### src/rtl/div_seq.sv
// rtl/div_seq.sv - multi-cycle restoring divider with start/ready/done handshake
//
// Purpose:
//   Produces the quotient and remainder of a / b. It resolves one quotient bit
//   per clock using a trial subtraction of the form
//   partial remainder + ~divisor + 1, where carry-out = 1 means no borrow.
//   A zero divisor is detected when the operands are accepted. In that case the
//   divider answers on the next cycle with q = all ones, r = a and the
//   div_zero flag set.
//
// Ports:
//   clk          rising-edge clock
//   rst          asynchronous active-high reset
//   start_in     division request, sampled only while ready_out = 1
//   a, b         dividend / divisor, captured on accept
//   ready_out    1 while idle
//   done_out     one-cycle pulse when q_out / r_out / div_zero_out are fresh
//   q_out        quotient, held until the next result load
//   r_out        remainder, held until the next result load
//   div_zero_out divisor was zero, held with the results
//
// Optional feature:
//   DIV_SIGNED_EN - treat a and b as two's complement. Operand magnitudes are
//   taken on accept and the core iterates unchanged. Quotient and remainder
//   signs are fixed on the same edge that loads the outputs.

module div_seq #(
   parameter int WIDTH = 4
) (
   input  logic             clk,
   input  logic             rst,
   input  logic             start_in,
   input  logic [WIDTH-1:0] a,
   input  logic [WIDTH-1:0] b,
   output logic             ready_out,
   output logic             done_out,
   output logic [WIDTH-1:0] q_out,
   output logic [WIDTH-1:0] r_out,
   output logic             div_zero_out
);

   localparam int CW = $clog2(WIDTH);

   typedef enum logic [1:0] {
      S_IDLE,
      S_CALC,
      S_DONE
   } state_t;

   state_t           state_q, state_d;
   logic [WIDTH-1:0] rem_q, rem_d;    // partial remainder
   logic [WIDTH-1:0] dvd_q, dvd_d;    // dividend shifting out, quotient shifting in
   logic [WIDTH-1:0] dsr_q, dsr_d;    // divisor (magnitude)
   logic [CW-1:0]    cnt_q, cnt_d;
   logic [WIDTH-1:0] q_q, q_d;
   logic [WIDTH-1:0] r_q, r_d;
   logic             dz_q, dz_d;
   logic             ready_q, ready_d;
   logic             done_q, done_d;

   logic [WIDTH:0]   rs;
   logic [WIDTH+1:0] sum;
   logic             c_out;
   logic             unused_sum_msb;
   logic [WIDTH-1:0] rem_next;
   logic [WIDTH-1:0] q_raw;
   logic [WIDTH-1:0] q_fix;
   logic [WIDTH-1:0] r_fix;
   logic [WIDTH-1:0] a_mag;
   logic [WIDTH-1:0] b_mag;

`ifdef DIV_SIGNED_EN
   logic             neg_q_q, neg_q_d;
   logic             neg_r_q, neg_r_d;
`endif

   // One restoring step. The sum is one bit wider than the WIDTH+1 operands,
   // so that its top bit is the carry-out of the trial subtraction.
   always_comb begin
      rs             = {rem_q, dvd_q[WIDTH-1]};
      sum            = {1'b0, rs} + {1'b0, ~{1'b0, dsr_q}} + (WIDTH+2)'(1);
      c_out          = sum[WIDTH+1];
      unused_sum_msb = sum[WIDTH];
      rem_next       = c_out ? sum[WIDTH-1:0] : rs[WIDTH-1:0];
      q_raw          = {dvd_q[WIDTH-2:0], c_out};
   end

   // Operand magnitudes on accept and sign fix-up on result load.
   always_comb begin
`ifdef DIV_SIGNED_EN
      a_mag = a[WIDTH-1] ? (~a + WIDTH'(1)) : a;
      b_mag = b[WIDTH-1] ? (~b + WIDTH'(1)) : b;
      q_fix = neg_q_q ? (~q_raw + WIDTH'(1)) : q_raw;
      r_fix = neg_r_q ? (~rem_next + WIDTH'(1)) : rem_next;
`else
      a_mag = a;
      b_mag = b;
      q_fix = q_raw;
      r_fix = rem_next;
`endif
   end

   always_comb begin
      state_d = state_q;
      rem_d   = rem_q;
      dvd_d   = dvd_q;
      dsr_d   = dsr_q;
      cnt_d   = cnt_q;
      q_d     = q_q;
      r_d     = r_q;
      dz_d    = dz_q;
`ifdef DIV_SIGNED_EN
      neg_q_d = neg_q_q;
      neg_r_d = neg_r_q;
`endif

      case (state_q)
         S_IDLE: begin
            if (start_in) begin
               dz_d  = 1'b0;
               rem_d = '0;
               dvd_d = a_mag;
               dsr_d = b_mag;
               cnt_d = CW'(WIDTH - 1);
`ifdef DIV_SIGNED_EN
               neg_q_d = a[WIDTH-1] ^ b[WIDTH-1];
               neg_r_d = a[WIDTH-1];
`endif
               if (b == '0) begin
                  // Zero divisor: answer immediately, skip the iterations.
                  q_d     = '1;
                  r_d     = a;
                  dz_d    = 1'b1;
                  state_d = S_DONE;
               end else begin
                  state_d = S_CALC;
               end
            end
         end

         S_CALC: begin
            rem_d = rem_next;
            dvd_d = q_raw;
            cnt_d = cnt_q - CW'(1);
            if (cnt_q == '0) begin
               q_d     = q_fix;
               r_d     = r_fix;
               state_d = S_DONE;
            end
         end

         S_DONE: begin
            state_d = S_IDLE;
         end

         default: begin
            state_d = S_IDLE;
         end
      endcase

      // Handshake outputs are registered and track the state being entered.
      ready_d = (state_d == S_IDLE);
      done_d  = (state_d == S_DONE);
   end

   always_ff @(posedge clk or posedge rst) begin
      if (rst) begin
         state_q <= S_IDLE;
         rem_q   <= '0;
         dvd_q   <= '0;
         dsr_q   <= '0;
         cnt_q   <= '0;
         q_q     <= '0;
         r_q     <= '0;
         dz_q    <= 1'b0;
         ready_q <= 1'b1;
         done_q  <= 1'b0;
`ifdef DIV_SIGNED_EN
         neg_q_q <= 1'b0;
         neg_r_q <= 1'b0;
`endif
      end else begin
         state_q <= state_d;
         rem_q   <= rem_d;
         dvd_q   <= dvd_d;
         dsr_q   <= dsr_d;
         cnt_q   <= cnt_d;
         q_q     <= q_d;
         r_q     <= r_d;
         dz_q    <= dz_d;
         ready_q <= ready_d;
         done_q  <= done_d;
`ifdef DIV_SIGNED_EN
         neg_q_q <= neg_q_d;
         neg_r_q <= neg_r_d;
`endif
      end
   end

   assign ready_out    = ready_q;
   assign done_out     = done_q;
   assign q_out        = q_q;
   assign r_out        = r_q;
   assign div_zero_out = dz_q;

endmodule

### config.mk
export PLATFORM = asap7
export DESIGN_NAME = div_seq
export DESIGN_NICKNAME = d
export VERILOG_FILES = /design/src/rtl/div_seq.sv
export SDC_FILE = /design/constraint.sdc
export NUM_CORES = 1
export LEC_CHECK = 0
export BUFFER_PORTS_ARGS = -buffer_cell BUFx2_ASAP7_75t_R
export CAP_MARGIN = 20
export CORE_MARGIN = 3
export CORE_UTILIZATION = 50
export CORNER = BC
export DETAILED_ROUTE_END_ITERATION = 10
export GPL_TIMING_DRIVEN = 0
export PLACE_DENSITY = 0.74
export SYNTH_ARGS = -nofsm -noshare
export SYNTH_HDL_FRONTEND = slang
export SYNTH_SLANG_ARGS = --single-unit
### constraint.sdc
# times in ps, capacitances in fF
create_clock -name clk -period 175 [get_ports clk]
set_input_delay 17.5 -clock clk [delete_from_list [all_inputs] [get_ports clk]]
set_output_delay 17.5 -clock clk [all_outputs]
set_load 2 [all_outputs]
# Yosys cells after proc, flatten, opt, wreduce, memory -nomap -nowiden
# Index checks and enable logic that the tools add are counted.
[op_classes]
addsub = 3
eq_ne = 5
n_mux = 20
bitwise = 1
n_reduce_logical = 8
[op_table]
columns = ["operator", "n"]
rows = [
  ["$mux 4", 9],
  ["$pmux 4 s2", 4],
  ["$mux 2", 4],
  ["$pmux 2 s2", 2],
  ["$add 5x5->6", 1],
  ["$add 6x1->6 const B", 1],
  ["$logic_not 2->1", 3],
  ["$ne 2x2->1 const B", 3],
  ["$not 4->5", 1],
  ["$logic_not 4->1", 1],
  ["$reduce_and 2->1", 2],
  ["$reduce_and 4->1", 1],
  ["$eq 2x1->1 const B", 1],
  ["$eq 2x2->1 const B", 1],
  ["$reduce_bool 2->1", 1],
  ["$sub 2x1->2 const B", 1],
  ["$mux 1", 1],
]
[word_totals]
ff_bits = 27
in_bits = 11

# Logic depth before layout (Yosys ltp)
# Gate-level depths: netlist of the first run.
[depth]
depth_word = 6
ltp_mapped = 7
ltp_nobuf = 7

# Worst setup path after synthesis of the first run
# No wires, ideal clock.
[synth_path]
path_type = "reg-to-reg"
startpoint = "register dsr_q[0]"
endpoint = "register r_q[2] (netlist: r_out[2])"
t_arrival_ps = 187.8
required_time_ps = 168.9
setup_slack_ps = -18.9
path_stages_with_launch = 8
path_buffers = 0
synth_period_minus_slack_ps = 193.9
cell_sequence = "DFFASRHQNx1 > INVx1 > NAND2x1 > FAx1 > XNOR2x2 > XNOR2x2 > OA211x2 > OA33x2"
[synth_between]
elab_chain_cells = 6
[synth_rtl]
columns = ["item", "line_no", "rtl"]
rows = [
  ["start: declaration", "53", "logic [WIDTH-1:0] dsr_q, dsr_d;"],
  ["start signal: assignment", "186", "dsr_q <= dsr_d;"],
  ["$not 4->5", "81", "sum = {1'b0, rs} + {1'b0, ~{1'b0, dsr_q}} + (WIDTH+2)'(1);"],
  ["$add 5x5->6", "81", ""],
  ["$add 6x1->6", "81", ""],
  ["$mux 4", "84", "rem_next = c_out ? sum[WIDTH-1:0] : rs[WIDTH-1:0];"],
  ["$mux 4", "145", "if (cnt_q == '0) begin"],
  ["$pmux 4 s2", "117", "case (state_q)"],
  ["end signal: assignment", "189", "r_q <= r_d;"],
  ["end: declaration", "56", "logic [WIDTH-1:0] r_q, r_d;"],
]
# Every way passes these cells. The select of a mux whose other input is x is not followed.
# A chain may end at the register's enable or synchronous reset.

# Final worst setup path of the first run
# Same ends and word-level chain as after synthesis.

==> out/results.txt, run 1 <==
Vias/cell -> 6.400
First drt pass iteration count -> 4
Ys Warns -> 1
Clock Latency Late Sink -> 38 ps
Critical path, cell by cell -> INVx2, NAND2x2, FAx1, XNOR2x2, XNOR2x2, OA211x2, OA33x2
Adder-Cell Fraction of Synth Area -> 0.9327%
Site Rows -> 23
CTS tree -> built
WL M4 -> 75 µm
Total Wirelength -> 471 µm
Slowest cell on crit path -> DFFASRHQNx1
Worst clock skew -> 4.860 ps
Synth Flop Type -> DFFASRHQNx1
FFs w/ async S/R, synth -> 100.0%
Die footprint -> 159.1 µm²
CTS buffer count -> 3
CP Data Required Time -> 209 ps
WS Path Type -> flip-flop to flip-flop
Die Wd -> 12.62 µm
Fmax -> 5.292 GHz
Fill cells -> 218
Period utilisation layout -> 108.0%
Pleak -> 14.29 nW
Crit path largest cell delay -> 49 ps
Failing checks -> negative setup slack
Final Hold Viols -> 0
Simple-Gate Fraction of Synth Area -> 17.59%
Hold_ws -> 5.175 ps
CTS Buffer Depth -> 2
Largest family of logic cells by synthesized area -> compound AO/OA/AOI/OAI gates
Setup violators final -> 7
Synthesized flop and latch total -> 26
Number of global-route vias before repair -> 1511
Initial drt markers -> 26
Max-slew violation count -> 0
Reg2reg setup slack -> -14 ps
CP dominant cell by count -> XNOR2x2
Clk root buf -> BUFx2
Cells after Synth -> 149
Clock power frac -> 5.9%
Gr ovfl total -> 0
Synthesis-to-layout area growth -> 26.25%
Minimum clock period -> 189.0 ps
Clock transition at path regs -> 29 ps
Net Sw Frac -> 40.63%
Routed via count -> 1664
CP Launch Type -> flip-flop
Pwr per Cell Area -> 53260 nW/µm²
Crit. End Element -> flip-flop
Mapped Avg Cell Area -> 0.1469 µm²
P_sw -> 0.5978 mW
Gate power share -> 62.7%
Port Buffers -> 21
Pint -> 0.8736 mW
Max VDD drop -> 14770 µV
Htree depth -> 1
DIE HEIGHT -> 12.62 µm
# DRC -> 0
GRT Overall Usage -> 3.534%
Commonest non-fill, non-tap cell in the layout -> BUFx2
Hpwl dp -> 351.9 µm
DR WL M3 -> 216 µm
Antenna diode count -> 0
Post-route ant nets -> 0
Commonest non-fill, non-tap cells in the layout -> 29 x BUFx2, 26 x DFFASRHQNx1, 26 x TIEHIx1
First-pass GRT wire length -> 750 µm
Initial core utilization -> 53.49%
Sequential Power Share -> 31.4%
Placer Congestion -> 0.4859
Status -> finished, violations left
Data arrival, critical path -> 223 ps
Max cap viols -> 0
Share of layout cells above drive strength 1 -> 41.59%
Nets -> 228
RSZ-0062 raised after global routing -> yes
Netlist cell types -> 35
Design area -> 27.63 µm²
Hold Path Class -> input port to flip-flop
XOR/XNOR Fraction of Synth Area -> 2.931%
M2 Wirelength -> 167 µm
Slew headroom -> 48.24%
Core area -> 40.91 µm²
Worst slew pin tran -> 165.6 ps
Mapped cell area -> 21.89 µm²
Area after DPL -> 25.85 µm²
Clock sinks -> 26
Worst-path fanout max -> 2
Sequential cell area fraction in the yosys report -> 45.04%
Complex-gate fraction of the synthesized area -> 25.12%
Largest net degree at the start of global routing -> 27
Post-detailed-route wirelength per cell -> 1.812 µm
# IOs -> 22
Setup ws final -> -13.97 ps
worst paths after layout:
| path | startpoint | to | cells after the start |
|---|---|---|---|
| setup / recovery | dsr_q[0] | r_out[2] | 7 |
| hold / removal | start_in | state_q[0] | 3 |
| setup reg to reg | dsr_q[0] | r_out[2] | 7 |
| hold reg to reg | q_out[3] | q_out[3] | 1 |
| max in group asynchronous | rst | ready_out | 2 |
| min in group asynchronous | rst | dvd_q[2] | 2 |
cell type report:
cell class	count	area, µm²	area share, %
Multi-Input combinational cell	92	10.31	37.31
Sequential cell	26	9.856	35.67
Timing Repair Buffer	39	3.106	11.24
Tap cell	46	1.341	4.855
Inverter	24	1.210	4.380
Tie cell	26	1.137	4.116
Buffer	4	0.4520	1.636
Clock buffer	3	0.2187	0.7916
logic make-up after synthesis:
kind of cell | count (synthesis)
buffers and inverters | 30
XOR/XNOR | 4
AND/OR/NAND/NOR | 40
AO/OA/AOI/OAI | 47
other | 1
adder cells (fa/ha/maj) | 1
flip-flops | 26
critical path: cells and delay by family (launching register included):
kind	cells	cell delay, ps
AOI/OAI and AO/OA	2	52
xor gates and xnor gates	2	50
adders and majority gates	1	16
buffers and inverters	1	12
DFF	1	49
and+or+nand+nor	1	7
repair_timing:
action                                  4_1_cts  5_1_grt
pin swaps                                     8        7
hold endpoints to repair                      4        0
gates cloned                                  0        1
hold buffers                                  4        0
resized for setup                             4        4
endpoints found under the setup margin       12       18
setup buffers                                10        3
cell usage after synthesis (3+ instances only):
cell type	number	area, µm²
DFFASRHQNx1	26	9.856
INVx1	20	0.8748
NAND2x1	11	0.9623
OA21x2	10	1.021
AND3x1	9	0.7873
AO21x1	8	0.6998
OA211x2	8	0.9331
AOI21x1	6	0.6998
NOR2x1	5	0.4374
OA33x2	4	0.5832
AND2x2	3	0.2624
AO221x1	3	0.4374
NAND2x2	3	0.4374
OAI21x1	3	0.3499
XNOR2x2	3	0.4811
flip-flops by register name (all words and copies together), names as in the netlist:
register / count
div_zero_out: 1
dvd_q: 4
state_q: 1
cnt_q: 2
q_out: 4
dsr_q: 4
ready_out: 1
r_out: 4
rem_q: 4
done_out: 1
through the flow:
stage               util (%)  instances  TNS (ps)  total power, mW  setup slack (ps)
floorplan                  -        174    -34.20            1.153            -18.91
CTS                    66.93        258    -32.52            1.445            -15.20
global placement       63.19        241    -55.96            1.271            -24.54
global route           67.53        260    -75.06            1.528            -18.95
finish                 67.53        260    -38.04            1.471            -13.97
detailed placement     63.19        241    -65.90            1.281            -25.71
power groups by stage:
| stage | registers (mW) | clock network (mW) | logic (mW) |
|---|---|---|---|
| floorplan | 0.467 | 0 | 0.687 |
| global placement | 0.476 | 0 | 0.795 |
| detailed placement | 0.479 | 0 | 0.802 |
| CTS | 0.461 | 0.0882 | 0.895 |
| global route | 0.470 | 0.0943 | 0.964 |
| finish | 0.462 | 0.0861 | 0.923 |
layer usage:
metal	vias to the layer above	part of all wire [%]	track usage (%)
M1	619	-	-
M2	923	35	7.435
M3	112	46	6.617
M4	10	16	2.329
M5	0	2.3	0.8973
M6	0	0	0
M7	-	0	0
No activity file was read; power rests on OpenSTA's default activity.
==> inputs of run 2 (changes only) <==
--- a/config.mk
+++ b/config.mk
@@ -7,12 +7,12 @@
 export LEC_CHECK = 0
 export BUFFER_PORTS_ARGS = -buffer_cell BUFx2_ASAP7_75t_R
 export CAP_MARGIN = 20
-export CORE_MARGIN = 3
-export CORE_UTILIZATION = 50
+export CORE_MARGIN = 1
+export CORE_UTILIZATION = 52
 export CORNER = BC
 export DETAILED_ROUTE_END_ITERATION = 10
 export GPL_TIMING_DRIVEN = 0
-export PLACE_DENSITY = 0.74
+export PLACE_DENSITY = 0.76
 export SYNTH_ARGS = -nofsm -noshare
 export SYNTH_HDL_FRONTEND = slang
 export SYNTH_SLANG_ARGS = --single-unit
==> run 2 against run 1 <==
Sequential share of layout area hardly changed. Cell area is 0.11% higher. Routed wire length is 7.9% lower. Global-route usage is 4.6 points higher. Via count is 1.1% higher. The flow still finishes with violations (negative setup slack).
==> out/results.txt, run 2 (same netlist as run 1, synthesis figures left out) <==
Hold Path Class -> input port to flip-flop
Fill cells -> 235 (+7.8%)
Share of layout cells above drive strength 1 -> 42.33% (+0.74 points)
Synthesis-to-layout area growth -> 26.38%
WS Path Type -> flip-flop to flip-flop
Htree depth -> 1 (unchanged)
Max cap viols -> 0 (unchanged)
Crit path buf inv count -> 1 (unchanged)
Crit-path leading delay family -> compound AO/OA/AOI/OAI gates
Antenna diode count -> 0 (unchanged)
CP Data Required Time -> 208 ps (about the same)
CP Launch Type -> flip-flop
Setup ws final -> -16.36 ps (-2.388 ps)
Failing checks -> negative setup slack
M2 Use GR -> 16.80% (+9.4 points)
CP dominant cell by count -> XNOR2x2
Die footprint -> 72.03 µm² (-55%)
CTS tree -> built
Final instance count without filler cells -> 261 (+0.38%)
CTS buffer count -> 3 (unchanged)
RSZ-0062 raised after global routing -> yes
Total Wirelength -> 434 µm (-7.9%)
M4 usage -> 1.787% (-0.54 points)
Commonest non-fill, non-tap cell in the layout -> BUFx2
Die Wd -> 8.487 µm (-33%)
Worst slew pin tran -> 171.1 ps (+5.416 ps)
Clock transition at path regs -> 30 ps (+2 ps)
First drt pass iteration count -> 4 (unchanged)
Crit path largest cell delay -> 50 ps (about the same)
First-pass GRT wire length -> 720 µm (-4.0%)
Initial drt markers -> 48 (+85%)
Post-route ant nets -> 0 (unchanged)
Slew headroom -> 46.55% (-1.7 points)
GRT busiest layer -> M3
Period utilisation layout -> 109.3% (+1.4 points)
Pwr per Cell Area -> 52920 nW/µm² (-0.63%)
Critical path, cell by cell -> INVx2, NAND2x2, FAx1, XNOR2x2, XNOR2x2, OA211x2, OA33x2
CTS Buffer Depth -> 2 (unchanged)
Hpwl dp -> 326.5 µm (-7.2%)
Site Rows -> 23 (unchanged)
Max VDD drop -> 16080 µV (+8.9%)
Status -> finished, violations left
Minimum clock period -> 191.4 ps (+2.388 ps)
# DRC -> 0 (unchanged)
Clk root buf -> BUFx2
Setup TNS -> -35.22 ps (+2.818 ps)
Gr ovfl total -> 0 (unchanged)
Final Hold Viols -> 0 (unchanged)
Max-slew violation count -> 0 (unchanged)
# IOs -> 22 (unchanged)
Clock Latency Late Sink -> 37 ps (about the same)
Slowest cell on crit path -> DFFASRHQNx1
Data arrival, critical path -> 225 ps (+2 ps)
Initial core utilization -> 54.84% (+1.3 points)
Dpl cells -> 241 (unchanged)
Fmax -> 5.226 GHz (-1.2%)
Pleak -> 14.34 nW (+0.34%)
M3 GRT Util -> 17.68% (+11 points)
Worst-path fanout max -> 2 (unchanged)
Setup violators final -> 4 (-3)
Post-detailed-route wirelength per cell -> 1.663 µm (-8.2%)
Vias/cell -> 6.444 (+0.69%)
Crit. End Element -> flip-flop
Tot Pwr -> 1.464 mW (-0.52%)
Worst clock skew -> 3.680 ps (-1.180 ps)
Setup WS pre-CTS -> -26.76 ps (-1.049 ps)
Largest net degree at the start of global routing -> 27 (unchanged)
DIE HEIGHT -> 8.487 µm (-33%)
GRT Overall Usage -> 8.097% (+4.6 points)
Nets -> 229 (+0.44%)
Clock sinks -> 26 (unchanged)
Core area -> 39.91 µm² (-2.5%)
Number of global-route vias before repair -> 1632 (+8.0%)
Placer Congestion -> 0.5077 (+4.5%)
Commonest non-fill, non-tap cells in the layout -> 29 x BUFx2, 26 x DFFASRHQNx1, 26 x TIEHIx1
Port Buffers -> 21 (unchanged)
Routed via count -> 1682 (+1.1%)
==> run 2: tightest hold or removal path, cell delays in order <==
cell    delay, ps
BUFx2          13
AND4x2         13
AO21x1         12
==> run 2: timing repair <==
action                                 4_1_cts  5_1_grt
pin swaps                                    8        6
hold buffers                                 4        0
resized for setup                            5        1
setup endpoints to repair                   14        7
endpoints found under the hold margin        4        0
gates cloned                                 0        0
setup buffers                               13        2
==> run 2: through the flow <==
stage	cell area (µm²)	hold slack, ps	util [%]
3_5_place_dp	25.85	35.02	64.78
2_1_floorplan	22.98	22.38	-
5_1_grt	27.66	3.585	69.31
6_report	27.66	3.702	69.31
4_1_cts	27.51	4.027	68.94
3_3_place_gp	25.85	34.89	64.78
==> run 2: power by group <==
| part | total, mW | leakage [nW] | switching, mW | internal, mW |
|---|---|---|---|---|
| sequential | 0.459 | 3.07 | 0.0859 | 0.373 |
| clock | 0.0868 | 0.130 | 0.0632 | 0.0236 |
| combinational | 0.918 | 11.1 | 0.445 | 0.473 |
==> run 2: layer usage <==
metal | wire length [µm] | vias up
M7 | 0 | -
M6 | 0 | 0
M5 | 19 | 0
M4 | 37 | 20
M3 | 230 | 129
M2 | 146 | 912
M1 | - | 621
==> run 2: layout make-up <==
cell class	instances	area (µm²)	area share (%)
buffer	5	0.5395	1.950
tie	26	1.137	4.112
clock buffer	3	0.2187	0.7907
tap	46	1.341	4.850
sequential	26	9.856	35.64
inverter	24	1.210	4.375
timing repair buffer	39	3.047	11.02
multi-input combinational	92	10.31	37.27
==> run 2: final timing paths <==
kind                            slack, ps  cells past startpoint      from    endpoint
worst max-delay path                  -16                      7  dsr_q[0]    r_out[2]
worst min-delay path                    4                      3  start_in  state_q[0]
worst max register to register        -16                      7  dsr_q[0]    r_out[2]
worst min register to register         40                      1  q_out[3]    q_out[3]
max in group asynchronous             106                      2       rst   ready_out
min in group asynchronous              15                      2       rst    rem_q[3]
==> inputs of run 3 (changes only) <==
--- a/config.mk
+++ b/config.mk
@@ -5,6 +5,7 @@
 export SDC_FILE = /design/constraint.sdc
 export NUM_CORES = 1
 export LEC_CHECK = 0
+export ABC_AREA = 1
 export BUFFER_PORTS_ARGS = -buffer_cell BUFx2_ASAP7_75t_R
 export CAP_MARGIN = 20
 export CORE_MARGIN = 1
==> run 3 against run 2 <==
The flow now finishes without violations. Power rose by 6.6%. Global-route usage decreased by 1.1 points. Die area decreased by 1.3%. Cell area shrank 1.7%. Synthesized area down 1.7%. Fmax up 9.7%. Via count fell by 14%. Setup slack better by 17 ps.
==> out/results.txt, run 3 <==
Status -> completed
Die footprint -> 71.06 µm² (-1.3%)
Pwr per Cell Area -> 57400 nW/µm² (+8.5%)
Sequential cell area fraction in the yosys report -> 45.83% (+0.79 points)
FFs w/ async S/R, synth -> 100.0% (unchanged)
Largest net degree at the start of global routing -> 27 (unchanged)
Port Buffers -> 21 (unchanged)
Htree depth -> 1 (unchanged)
Final instance count without filler cells -> 266 (+1.9%)
CTS tree -> built
Clock Latency Late Sink -> 38 ps (about the same)
Initial drt markers -> 13 (-73%)
RSZ-0062 raised after global routing -> yes
Yosys top cell area share -> 45.83% (+0.79 points)
Placer Congestion -> 0.4914 (-3.2%)
First drt pass iteration count -> 2 (-2)
Max-slew violation count -> 0 (unchanged)
Slew headroom -> 49.25% (+2.7 points)
Max VDD drop -> 15410 µV (-4.2%)
Site Rows -> 23 (unchanged)
Antenna diode count -> 0 (unchanged)
Hold Path Class -> input port to flip-flop
Fmax -> 5.731 GHz (+9.7%)
# DRC -> 0 (unchanged)
Period utilisation layout -> 99.72% (-9.6 points)
CTS Buffer Depth -> 2 (unchanged)
M2 Use GR -> 14.52% (-2.3 points)
Nets -> 233 (+1.7%)
Cells after Synth -> 154 (+3.4%)
CP dominant cell by count -> OAI21x1
Hpwl dp -> 279.5 µm (-14%)
M2 Wirelength -> 137 µm (-6.2%)
Critical path, cell by cell -> BUFx6f, INVx8, NAND2x2, AND2x4, OAI21x1, OAI21x1, OA21x2, AO21x1
Vias/cell -> 5.447 (-15%)
Commonest non-fill, non-tap cells in the layout -> 34 x BUFx2, 26 x DFFASRHQNx1, 26 x TIEHIx1
Minimum clock period -> 174.5 ps (-16.85 ps)
Slowest cell on crit path -> DFFASRHQNx1
Dpl cells -> 246 (+2.1%)
WL M4 -> 25 µm (-32%)
Crit-path leading delay family -> compound AO/OA/AOI/OAI gates
Top cells by count, synth -> 26 x DFFASRHQNx1, 25 x INVx1, 25 x NOR2x1
Data arrival, critical path -> 200 ps (-25 ps)
Post-detailed-route wirelength per cell -> 1.395 µm (-16%)
Worst slew pin tran -> 162.4 ps (-8.656 ps)
Core area -> 39.57 µm² (-0.84%)
Pleak -> 12.65 nW (-12%)
Area leader, netlist -> DFFASRHQNx1
Gr ovfl total -> 0 (unchanged)
WS Path Type -> flip-flop to flip-flop
Synth Flop Type -> DFFASRHQNx1
First-pass GRT wire length -> 625 µm (-13%)
Mapped cell area -> 21.51 µm² (-1.7%)
Netlist cell types -> 26 (-26%)
Clock transition at path regs -> 33 ps (+2 ps)
# IOs -> 22 (unchanged)
CP Launch Type -> flip-flop
Area contributors post-synth -> DFFASRHQNx1 46%, NOR2x1 10%, AO21x1 6.5%
CP Data Required Time -> 201 ps (-8 ps)
Number of global-route vias before repair -> 1462 (-10%)
Routed via count -> 1449 (-14%)
Worst-path fanout max -> 6 (+4)
DIE HEIGHT -> 8.430 µm (-0.67%)
CTS buffer count -> 3 (unchanged)
Final Hold Viols -> 0 (unchanged)
Clk root buf -> BUFx2
Most common cell in the netlist -> DFFASRHQNx1
Crit path largest cell delay -> 47 ps (-3 ps)
Worst clock skew -> 3.786 ps (+0.1063 ps)
GRT Overall Usage -> 6.964% (-1.1 points)
DR WL M3 -> 201 µm (-13%)
Ys Warns -> 1 (unchanged)
Crit path buf inv count -> 2 (+1)
Setup violators final -> 0 (-4)
Initial core utilization -> 54.35% (-0.49 points)
Die Wd -> 8.430 µm (-0.67%)
Max cap viols -> 0 (unchanged)
GRT busiest layer -> M3
Clock sinks -> 26 (unchanged)
Post-route ant nets -> 0 (unchanged)
Tot Pwr -> 1.560 mW (+6.6%)
Synthesized flop and latch total -> 26 (unchanged)
Total Wirelength -> 371 µm (-15%)
Share of layout cells above drive strength 1 -> 32.73% (-9.6 points)
M3 GRT Util -> 15.66% (-2.0 points)
Synthesis-to-layout area growth -> 26.37% (about the same)
Crit. End Element -> flip-flop
Mapped Avg Cell Area -> 0.1396 µm² (-4.9%)
M4 usage -> 2.101% (+0.31 points)
Commonest non-fill, non-tap cell in the layout -> BUFx2
==> run 3: changes by cell type after synthesis, moves of 4 or more <==
cell / before / now
NOR2x1: 5 / 25
AO21x1: 8 / 16
NAND2x1: 11 / 3
OA211x2: 8 / 0
OAI21x1: 3 / 11
AND3x1: 9 / 3
INVx1: 20 / 25
OA33x2: 4 / 0
==> run 3: layout make-up <==
type	instances	area (µm²)
fill	208	12.39
multi-input combinational	91	9.521
clock inverter	1	0.07290
tap	46	1.341
tie	26	1.137
sequential	26	9.856
clock buffer	3	0.2187
buffer	5	0.5832
inverter	31	1.575
timing repair buffer	37	2.872
==> run 3: kinds of logic (layout without fill, tap and decap cells) <==
kind of cell	Yosys count	after routing	share of synthesized area, %
XOR/XNOR	4	4	2.983
other	1	26	0.2034
buffers and inverters	36	77	9.763
AO/OA/AOI/OAI	48	48	23.73
flip-flops	26	26	45.83
adder cells (fa/ha/maj)	1	1	0.9492
AND/OR/NAND/NOR	38	38	16.54
==> run 3: path summary, 6_finish.rpt <==
kind	start	end	slack [ps]	cells past startpoint
hold / removal	b[2]	dsr_q[2]	2	3
setup / recovery	dsr_q[1]	q_out[0]	0.5	8
min in group asynchronous	rst	div_zero_out	15	2
setup reg to reg	dsr_q[1]	q_out[0]	0.5	8
hold reg to reg	rem_q[3]	rem_q[3]	41	1
max in group asynchronous	rst	ready_out	100	2
==> run 3: what timing repair did <==
action,in CTS,in global routing
hold buffers,8,0
gates resized for setup,1,2
setup endpoints to repair,11,11
pin swaps,0,6
gates cloned,0,0
setup buffers,5,3
endpoints found under the hold margin,8,0
==> run 3: power by group <==
part           leakage (nW)  internal (mW)  switching [mW]
Clock                 0.179         0.0270          0.0702
Combinational          9.47          0.457           0.546
Sequential             3.01          0.380          0.0798
==> run 3: layer usage <==
| layer | part of all wire [%] | vias to the layer above |
|---|---|---|
| M4 | 6.7 | 11 |
| M2 | 37 | 799 |
| M3 | 54 | 56 |
| M6 | 0 | 0 |
| M5 | 1.6 | 0 |
| M7 | 0 | - |
| M1 | - | 583 |
==> run 3: per-stage QoR <==
| stage | setup TNS (ps) | instance area [µm²] | worst slack (ps) | utilization, % | hold slack [ps] |
|---|---|---|---|---|---|
| global placement | -26.68 | 25.47 | -4.997 | 64.37 | 33.52 |
| CTS | 0 | 26.87 | 0.6987 | 67.91 | 0.8879 |
| detailed placement | -54.25 | 25.47 | -7.084 | 64.37 | 33.99 |
| floorplan | 0 | 22.60 | 2.685 | - | 20.42 |
| finish | 0 | 27.18 | 0.4969 | 68.68 | 1.994 |
| global route | -16.39 | 27.18 | -4.140 | 68.68 | 0.9906 |
==> run 3: worst min-delay path, stage by stage <==
cell	delay (ps)
BUFx2	10
BUFx2	13
AO21x1	14
